<file path="src/rtl/mac_accum_pkg.sv">
// Shared types and helpers for the bit-plane MAC accumulation scheduler.
package mac_accum_pkg;

  typedef enum logic [1:0] {
    IDLE,
    RUN,
    DRAIN,
    DONE
  } sched_state_t;

  localparam int SEL_W = 3;

  function automatic int clamp_planes(
    input int planes,
    input int max_planes
  );
    return (planes > max_planes) ? max_planes : planes;
  endfunction

endpackage

</file>
<file path="src/rtl/mac_plane_shift_add.sv">
// MSB-first shift-add of per-plane reduction results into one signed sum.
module mac_plane_shift_add
  import mac_accum_pkg::*;
#(
  parameter int RES_W     = 27,
  parameter int OUT_WIDTH = 35
) (
  input  logic                        i_clk,
  input  logic                        i_rst_n,
  input  logic                        i_clr,
  input  logic                        i_en,
  input  logic                        i_msb_neg,
  input  logic signed [RES_W-1:0]     i_term,
  output logic signed [OUT_WIDTH-1:0] o_acc_next
);

  logic signed [OUT_WIDTH-1:0] r_acc;
  logic                        r_first;
  logic signed [OUT_WIDTH-1:0] w_ext;
  logic signed [OUT_WIDTH-1:0] w_term;

  assign w_ext = {{(OUT_WIDTH-RES_W){i_term[RES_W-1]}}, i_term};

  // Only the first plane of a job carries the two's-complement sign weight.
  assign w_term = (r_first && i_msb_neg) ? -w_ext : w_ext;

  assign o_acc_next = (r_acc <<< 1) + w_term;

  always_ff @(posedge i_clk or negedge i_rst_n) begin
    if (!i_rst_n) begin
      r_acc   <= '0;
      r_first <= 1'b0;
    end else if (i_clr) begin
      r_acc   <= '0;
      r_first <= 1'b1;
    end else if (i_en) begin
      r_acc   <= o_acc_next;
      r_first <= 1'b0;
    end
  end

endmodule

</file>
<file path="src/rtl/mac_accum_plane_scheduler.sv">
// Streams bit-plane vectors into the accumulator datapath and
// shift-adds the plane results into one signed job result.
module mac_accum_plane_scheduler
  import mac_accum_pkg::*;
#(
  parameter  int DATA_WIDTH = 25,
  parameter  int VEC_LENGTH = 4,
  parameter  int MAX_PLANES = 8,
  localparam int PLANE_W    = $clog2(MAX_PLANES+1),
  localparam int RES_W      = DATA_WIDTH + 2,
  localparam int OUT_WIDTH  = RES_W + MAX_PLANES
) (
  input  logic                                          clk,
  input  logic                                          reset_n,
  input  logic                                          cfg_valid,
  output logic                                          cfg_ready,
  input  logic [SEL_W-1:0]                              cfg_sel,
  input  logic [PLANE_W-1:0]                            cfg_planes,
  input  logic                                          cfg_msb_neg,
  input  logic                                          in_valid,
  output logic                                          in_ready,
  input  logic signed [VEC_LENGTH-1:0][DATA_WIDTH-1:0]  in_vec,
  output logic                                          acc_en,
  output logic [SEL_W-1:0]                              acc_sel,
  output logic signed [VEC_LENGTH-1:0][DATA_WIDTH-1:0]  acc_vec,
  input  logic signed [RES_W-1:0]                       acc_result,
  output logic                                          out_valid,
  input  logic                                          out_ready,
  output logic signed [OUT_WIDTH-1:0]                   out_data,
  output logic                                          busy
);

  sched_state_t r_state;
  sched_state_t w_state_nxt;

  logic [SEL_W-1:0]   r_sel;
  logic               r_msb_neg;
  logic [PLANE_W-1:0] r_planes;
  logic [PLANE_W-1:0] r_issued;
  logic [PLANE_W-1:0] w_planes_eff;
  logic               r_acc_en;
  logic               w_cfg_acc;
  logic               w_in_acc;

  logic signed [VEC_LENGTH-1:0][DATA_WIDTH-1:0] r_acc_vec;
  logic signed [OUT_WIDTH-1:0] r_out_data;
  logic signed [OUT_WIDTH-1:0] w_acc_next;

  assign w_planes_eff =
    PLANE_W'(clamp_planes(int'(cfg_planes), MAX_PLANES));

  always_comb begin
    w_state_nxt = r_state;
    cfg_ready   = 1'b0;
    in_ready    = 1'b0;
    out_valid   = 1'b0;
    unique case (r_state)
      IDLE: begin
        cfg_ready = 1'b1;
        if (cfg_valid)
          w_state_nxt = (w_planes_eff == '0) ? DONE : RUN;
      end
      RUN: begin
        in_ready = (r_issued < r_planes);
        if (in_valid && in_ready &&
            (r_issued + PLANE_W'(1) == r_planes))
          w_state_nxt = DRAIN;
      end
      DRAIN: w_state_nxt = DONE;
      DONE: begin
        out_valid = 1'b1;
        if (out_ready) begin
          cfg_ready = 1'b1;
          if (cfg_valid)
            w_state_nxt = (w_planes_eff == '0) ? DONE : RUN;
          else
            w_state_nxt = IDLE;
        end
      end
      default: w_state_nxt = IDLE;
    endcase
    w_cfg_acc = cfg_valid && cfg_ready;
    w_in_acc  = in_valid && in_ready;
  end

  always_ff @(posedge clk or negedge reset_n) begin
    if (!reset_n) begin
      r_state    <= IDLE;
      r_sel      <= '0;
      r_msb_neg  <= 1'b0;
      r_planes   <= '0;
      r_issued   <= '0;
      r_acc_en   <= 1'b0;
      r_acc_vec  <= '0;
      r_out_data <= '0;
    end else begin
      r_state  <= w_state_nxt;
      r_acc_en <= w_in_acc;
      if (w_in_acc) begin
        r_acc_vec <= in_vec;
        r_issued  <= r_issued + PLANE_W'(1);
      end
      if (w_cfg_acc) begin
        r_sel     <= cfg_sel;
        r_msb_neg <= cfg_msb_neg;
        r_planes  <= w_planes_eff;
        r_issued  <= '0;
      end
      // DRAIN is the last acc_en cycle, so the next sum is final.
      if (r_state == DRAIN)
        r_out_data <= w_acc_next;
      else if (w_cfg_acc && (w_planes_eff == '0))
        r_out_data <= '0;
    end
  end

  mac_plane_shift_add #(
    .RES_W     (RES_W),
    .OUT_WIDTH (OUT_WIDTH)
  ) u_shift_add (
    .i_clk      (clk),
    .i_rst_n    (reset_n),
    .i_clr      (w_cfg_acc),
    .i_en       (r_acc_en),
    .i_msb_neg  (r_msb_neg),
    .i_term     (acc_result),
    .o_acc_next (w_acc_next)
  );

  assign acc_en   = r_acc_en;
  assign acc_sel  = r_sel;
  assign acc_vec  = r_acc_vec;
  assign out_data = r_out_data;
  assign busy     = (r_state != IDLE);

endmodule

</file>
<file path="config.mk">
export PLATFORM = asap7
export DESIGN_NAME = mac_accum_plane_scheduler
export DESIGN_NICKNAME = d
export VERILOG_FILES = /design/src/rtl/mac_accum_pkg.sv /design/src/rtl/mac_plane_shift_add.sv /design/src/rtl/mac_accum_plane_scheduler.sv
export SDC_FILE = /design/constraint.sdc
export NUM_CORES = 1
export LEC_CHECK = 0
export ABC_AREA = 1
export BUFFER_PORTS_ARGS = -buffer_cell BUFx2_ASAP7_75t_R
export CAP_MARGIN = 10
export CORE_ASPECT_RATIO = 1.25
export CORE_MARGIN = 1
export CORE_UTILIZATION = 35
export CORNER = TC
export CTS_BUF_LIST = BUFx8_ASAP7_75t_R
export CTS_CLUSTER_SIZE = 20
export DETAILED_ROUTE_END_ITERATION = 7
export SYNTH_ARGS = -nofsm -noshare
export SYNTH_HDL_FRONTEND = slang
export SYNTH_HIERARCHICAL = 1
export SYNTH_MINIMUM_KEEP_SIZE = 0
export SYNTH_SLANG_ARGS = --single-unit
</file>
<file path="constraint.sdc">
# times in ps, capacitances in fF
create_clock -name clk -period 658 [get_ports clk]
set_clock_uncertainty 10 [all_clocks]
set_input_delay 65.8 -clock clk [delete_from_list [all_inputs] [get_ports clk]]
set_output_delay 65.8 -clock clk [all_outputs]
set_load 10 [all_outputs]
</file>
== After elaboration in Yosys (flattened, before gate mapping) ==
Index checks and enable logic that the tools add are counted.
Cells by class
  magnitude comparators: 2
  equality and inequality tests: 7
  muxes and demuxes: 20
  reduce and logical (&&, ||, !) cells: 13
  add/subtract/negate cells: 3
Operator list (number)
  two-way mux 35 bit: 3
  two-way mux 34 bit: 2
  adder 35 bit: 1
  negation 27 -> 35 bit: 1
  two-way mux 4 bit: 3
  two-way mux 2 bit: 5
  case mux 2 bit (4 select lines): 1
  nonzero test 2 bit: 4
  logical AND 1 bit: 6
  inequality test 2 bit (second input constant): 3
  two-way mux 1 bit: 5
  adder 4 x 1 -> 4 bit (second input constant): 1
  equality test 2 bit (second input constant): 2
  equality test 4 bit: 1
  greater-than comparator 4 bit (second input constant): 1
  zero test 4 bit: 1
  < comparator 4 bit: 1
  AND reduction 3 bit: 1
  equality test 2 x 1 -> 1 bit (second input constant): 1
  zero test 2 bit: 1
  case mux 1 bit (2 select lines): 1
Word-level totals
  output and inout bits: 143
  bits of input ports: 140
  word-level logic and storage cells: 58
  register bits: 185

== Longest topological paths before layout ==
  depth in word-level cells: 7
  depth in mapped cells: 22
  mapped depth without buffers: 20

== Hierarchy ==
The synthesis kept the hierarchy.
Modules (own cells, without submodules)
  mac_accum_plane_scheduler: times used 1, area each 101.593 um2, cells each 699, sequential area each 56.862 um2
  mac_plane_shift_add: times used 1, area each 88.530 um2, cells each 801, sequential area each 13.268 um2

== Least setup slack after synthesis ==
No wires, ideal clock.
  path kind: reg-to-reg
  from: register r_msb_neg
  to: register r_out_data[34] (netlist: out_data[34])
  library setup time: 27.7 ps
  buffers on the path: 2
  setup slack: 68.2 ps
  arrival: 552.1 ps
  period minus slack after synthesis: 589.8 ps
  required time: 620.3 ps
  cell stages (with the launch flop): 22
  cell sequence: DFFASRHQNx1 > INVx1 > NAND2x2 > BUFx2 > BUFx3 > NOR2x1 > AO22x1 > NAND2x1 > FAx1 > FAx1 > AOI21x1 > OAI21x1 > NOR3x1 > OAI21x1 > AOI21x1 > OAI21x1 > INVx2 > NAND2x1 > NAND2x1 > XOR2x1 > INVx1 > OAI22x1
On the way
  longest elaborated chain between the ends: 4
Ends and longest elaborated chain
  start: declaration: line mac_accum_plane_scheduler.sv:37  | logic r_msb_neg;
  start signal: assignment: line mac_accum_plane_scheduler.sv:105  | r_msb_neg <= cfg_msb_neg;
  logical AND 1 bit: line mac_plane_shift_add.sv:25  | assign w_term = (r_first && i_msb_neg) ? -w_ext : w_ext;
  two-way mux 35 bit: line mac_plane_shift_add.sv:25
  adder 35 bit: line mac_plane_shift_add.sv:27  | assign o_acc_next = (r_acc <<< 1) + w_term;
  via w_acc_next[34]: line mac_accum_plane_scheduler.sv:47  | logic signed [OUT_WIDTH-1:0] w_acc_next;
  two-way mux 35 bit: line mac_accum_plane_scheduler.sv:110  | if (r_state == DRAIN)
  end signal: assignment: line mac_accum_plane_scheduler.sv:111  | r_out_data <= w_acc_next;
  end: declaration: line mac_accum_plane_scheduler.sv:46  | logic signed [OUT_WIDTH-1:0] r_out_data;
The timed path passes the listed nets, and every way through them passes these cells.
A chain may end at the register's enable or synchronous reset.

== Worst setup path in the final report ==
  from: register r_msb_neg
  to: register r_out_data[31] (netlist: out_data[31])
The elaborated chain is that of the path after synthesis.

==> results.json <==
{
  "cp.required_ps": 695,
  "rows": 96,
  "drt-vias-per-instance": 6.24,
  "r2r_start": "r_msb_neg",
  "grt_max_degree": 148,
  "power.density_mw_per_mm2": 12700,
  "critPathCaptureType": "flop",
  "grt_remaining_overflow": 0,
  "synth_comb_area_leader": "simple AND/OR/NAND/NOR gates",
  "drtIter0Drc": 275,
  "place_ws_ps": 75.5,
  "layout_min_cycle_time_ps": 590,
  "status": "finished clean",
  "synthArstFlopShare_pct": 100,
  "grt_setup_unrepaired": "no",
  "ys_ff_latch": 185,
  "worstHoldPathCells": 2,
  "dp_hpwl_mm": 3.71,
  "fin_nets": 2188,
  "clk_path_buf_depth": 2,
  "synthCells": 1500,
  "drive_gt1_share_pct": 28.9,
  "min_to": "acc_sel[0]",
  "dr.pass1.iters": 4,
  "routedWlPerCell_um": 2.08,
  "arrival_ps": 627,
  "n_antenna_cell": 0,
  "rrSetupSlack_ps": 68,
  "drv_slew": 0,
  "cts_tree": "built",
  "hold_class": "in -> reg",
  "startpoint_type": "flop",
  "synthTopCellsByArea": "DFFASRHQNx1, NOR2x1, INVx1",
  "final_common_cell": "BUFx2",
  "setup_viol": 0,
  "yosysUniqueCellTypes": 41,
  "vias": 14100,
  "worst_path_largest_cell_delay_ps": 69,
  "drc": 0,
  "cts_buffers": 17,
  "grtUsageTotal_pct": 8.99,
  "ys.flop_type": "DFFASRHQNx1",
  "core_area_sq_um": 539,
  "min_period_over_period_pct": 89.7,
  "synth_compound_area_share_pct": 23.0,
  "slew_headroom_pct": 28.1,
  "ys_warn_count": 33,
  "ant_nets": 0,
  "crit_path_max_fanout": 18,
  "finalWirelength_mm": 4.69,
  "worstMarginPinSlew_ps": 230,
  "clk_pin_slew_ps": 22,
  "syn_to_final_growth_pct": 22.8,
  "reg2reg_depth": 19,
  "cts-resized-gates": 0,
  "min_from": "cfg_sel[0]",
  "totalPowerFinal_uw": 2970,
  "finalWorstSetupSlack_ps": 67.9,
  "postCtsSetupBuffers": 0,
  "path_class": "reg -> reg",
  "synthAdderAreaFrac_pct": 0.284,
  "cts_max_level": 4,
  "synth_top_cell_by_area": "DFFASRHQNx1",
  "die_area_sq_um": 641,
  "synth-simple-area-share_pct": 23.8,
  "worstReg2RegEnd": "out_data[31]",
  "die_x_um": 22.8,
  "worstPathCellList": "INVx1 -> NAND2x2 -> INVx2 -> OAI21x1 -> AND2x2 -> OAI21x1 -> NAND2x1 -> NOR2x1 -> NAND2x1 -> NOR3x1 -> NOR2x1 -> NOR2x2 -> NAND2x2 -> INVx2 -> OAI21x1 -> NAND2x1 -> INVx1 -> INVx1 -> OAI22x1",
  "synth_area_per_cell_sq_um": 0.127,
  "grt_pass1_vias": 13000,
  "grt_pass1_wl_mm": 7.30,
  "cap_violations": 0,
  "yosys.area_share.xor_xnor_pct": 5.08,
  "clock_latency_ps": 74,
  "finalHoldViolCount": 0,
  "clk_root_buffer_cell": "BUFx8",
  "gp_congestion": 0.550,
  "initial_core_util_pct": 35.3,
  "setup_tns_ps": 0,
  "synth_area_sq_um": 190,
  "max_freq_mhz": 1690,
  "multi_input_area_sq_um": 99.2,
  "synth_seq_area_share_pct": 36.9,
  "layout_common_cells": "BUFx2, INVx1, NOR2x1",
  "leakagePower_uw": 0.149,
  "port-buffer-count": 282,
  "io_pins": 283,
  "dieHeight_um": 28.1,
  "max-vdd-ir-drop_mv": 4.74,
  "slowest_stage": "INVx2",
  "fill_cells": 2765,
  "regArea_sq_um": 70.1,
  "cts_sinks": 185,
  "yosysTopAreaCellShare_pct": 36.9
}
==> registers in the layout, summed over array words and instances, names as in the netlist, 2 cells and up <==
name	cells
r_planes	4
r_state	2
r_issued	4
out_data	35
u_shift_add/r_acc	34
acc_sel	3
acc_vec	100
==> report_power, final <==
part / internal, uW / leakage (uW) / total [uW] / switching, uW
registers: 537 / 0.0310 / 662 / 125
logic: 672 / 0.111 / 2060 / 1380
clock network: 105 / 0.00644 / 253 / 148
total: 1310 / 0.149 / 2970 / 1660
==> critical path, delay by kind of cell (launching register included) <==
family | cells | cell delay (ps)
buffers and inverters | 5 | 115
and+or+nand+nor | 10 | 273
DFF | 1 | 63
AOI/OAI and AO/OA | 4 | 91
==> per-layer routing <==
metal	GRT usage, %	vias up	wire length [um]
M1	-	5508	-
M2	21.6	7642	1900
M3	17.3	819	2200
M4	3.20	81	495
M5	2.02	0	87
M6	0	0	0
M7	0	-	0
==> cell families (layout without fill, tap and decap cells) <==
kind of cell,Yosys count,count (layout)
flops,185,185
fa+ha+maj,3,3
other cells,2,185
buf+inv,406,782
simple gates,458,458
compound gates,386,386
xor+xnor,60,60
==> Yosys cell counts, types with 7 or more instances <==
cell,n
AND2x2,28
AO21x1,94
AO21x2,30
AO22x1,22
AOI211x1,7
AOI21x1,85
BUFx2,18
BUFx3,12
BUFx4f,9
DFFASRHQNx1,185
INVx1,348
INVx2,11
NAND2x1,116
NAND2x2,14
NAND3x1,19
NOR2x1,229
NOR2x2,17
NOR3x1,15
OAI21x1,102
OAI22x1,40
XNOR2x2,11
XOR2x2,47
==> what timing repair did <==
item	CTS	global route
setup endpoints to repair	0	0
hold buffers	75	24
endpoints found under the hold margin	110	24
==> final cells by class <==
| cell class | instances | share of cell area (%) |
|---|---|---|
| Clock buffer | 17 | 1.27 |
| Clock inverter | 15 | 1.19 |
| Inverter | 359 | 6.79 |
| Multi-Input combinational cell | 907 | 42.5 |
| Sequential cell | 185 | 30.0 |
| Tap cell | 192 | 2.40 |
| Tie cell | 185 | 3.47 |
| Timing Repair Buffer | 391 | 12.4 |
==> through the flow <==
step,cells,hold WS (ps),area (sq um),utilization (%)
6_report,2251,6.37,233,43.3
5_1_grt,2251,0.0427,233,43.3
4_1_cts,2227,0.271,232,43.0
3_5_place_dp,2120,45.8,220,40.9
3_3_place_gp,2120,45.9,220,40.9
2_1_floorplan,1683,34.6,198,-
==> worst max path at each step <==
| stage | startpoint | endpoint | slack, ps | depth (start not counted) |
|---|---|---|---|---|
| 2_1_floorplan | r_msb_neg | out_data[34] | 68 | 21 |
| 3_3_place_gp | r_msb_neg | out_data[31] | 83 | 19 |
| 3_5_place_dp | r_msb_neg | out_data[31] | 76 | 19 |
| 4_1_cts | r_msb_neg | out_data[31] | 67 | 19 |
| 5_1_grt | r_msb_neg | out_data[34] | 42 | 19 |
| 6_report | r_msb_neg | out_data[31] | 68 | 19 |
(Power assumes the default switching activity.)
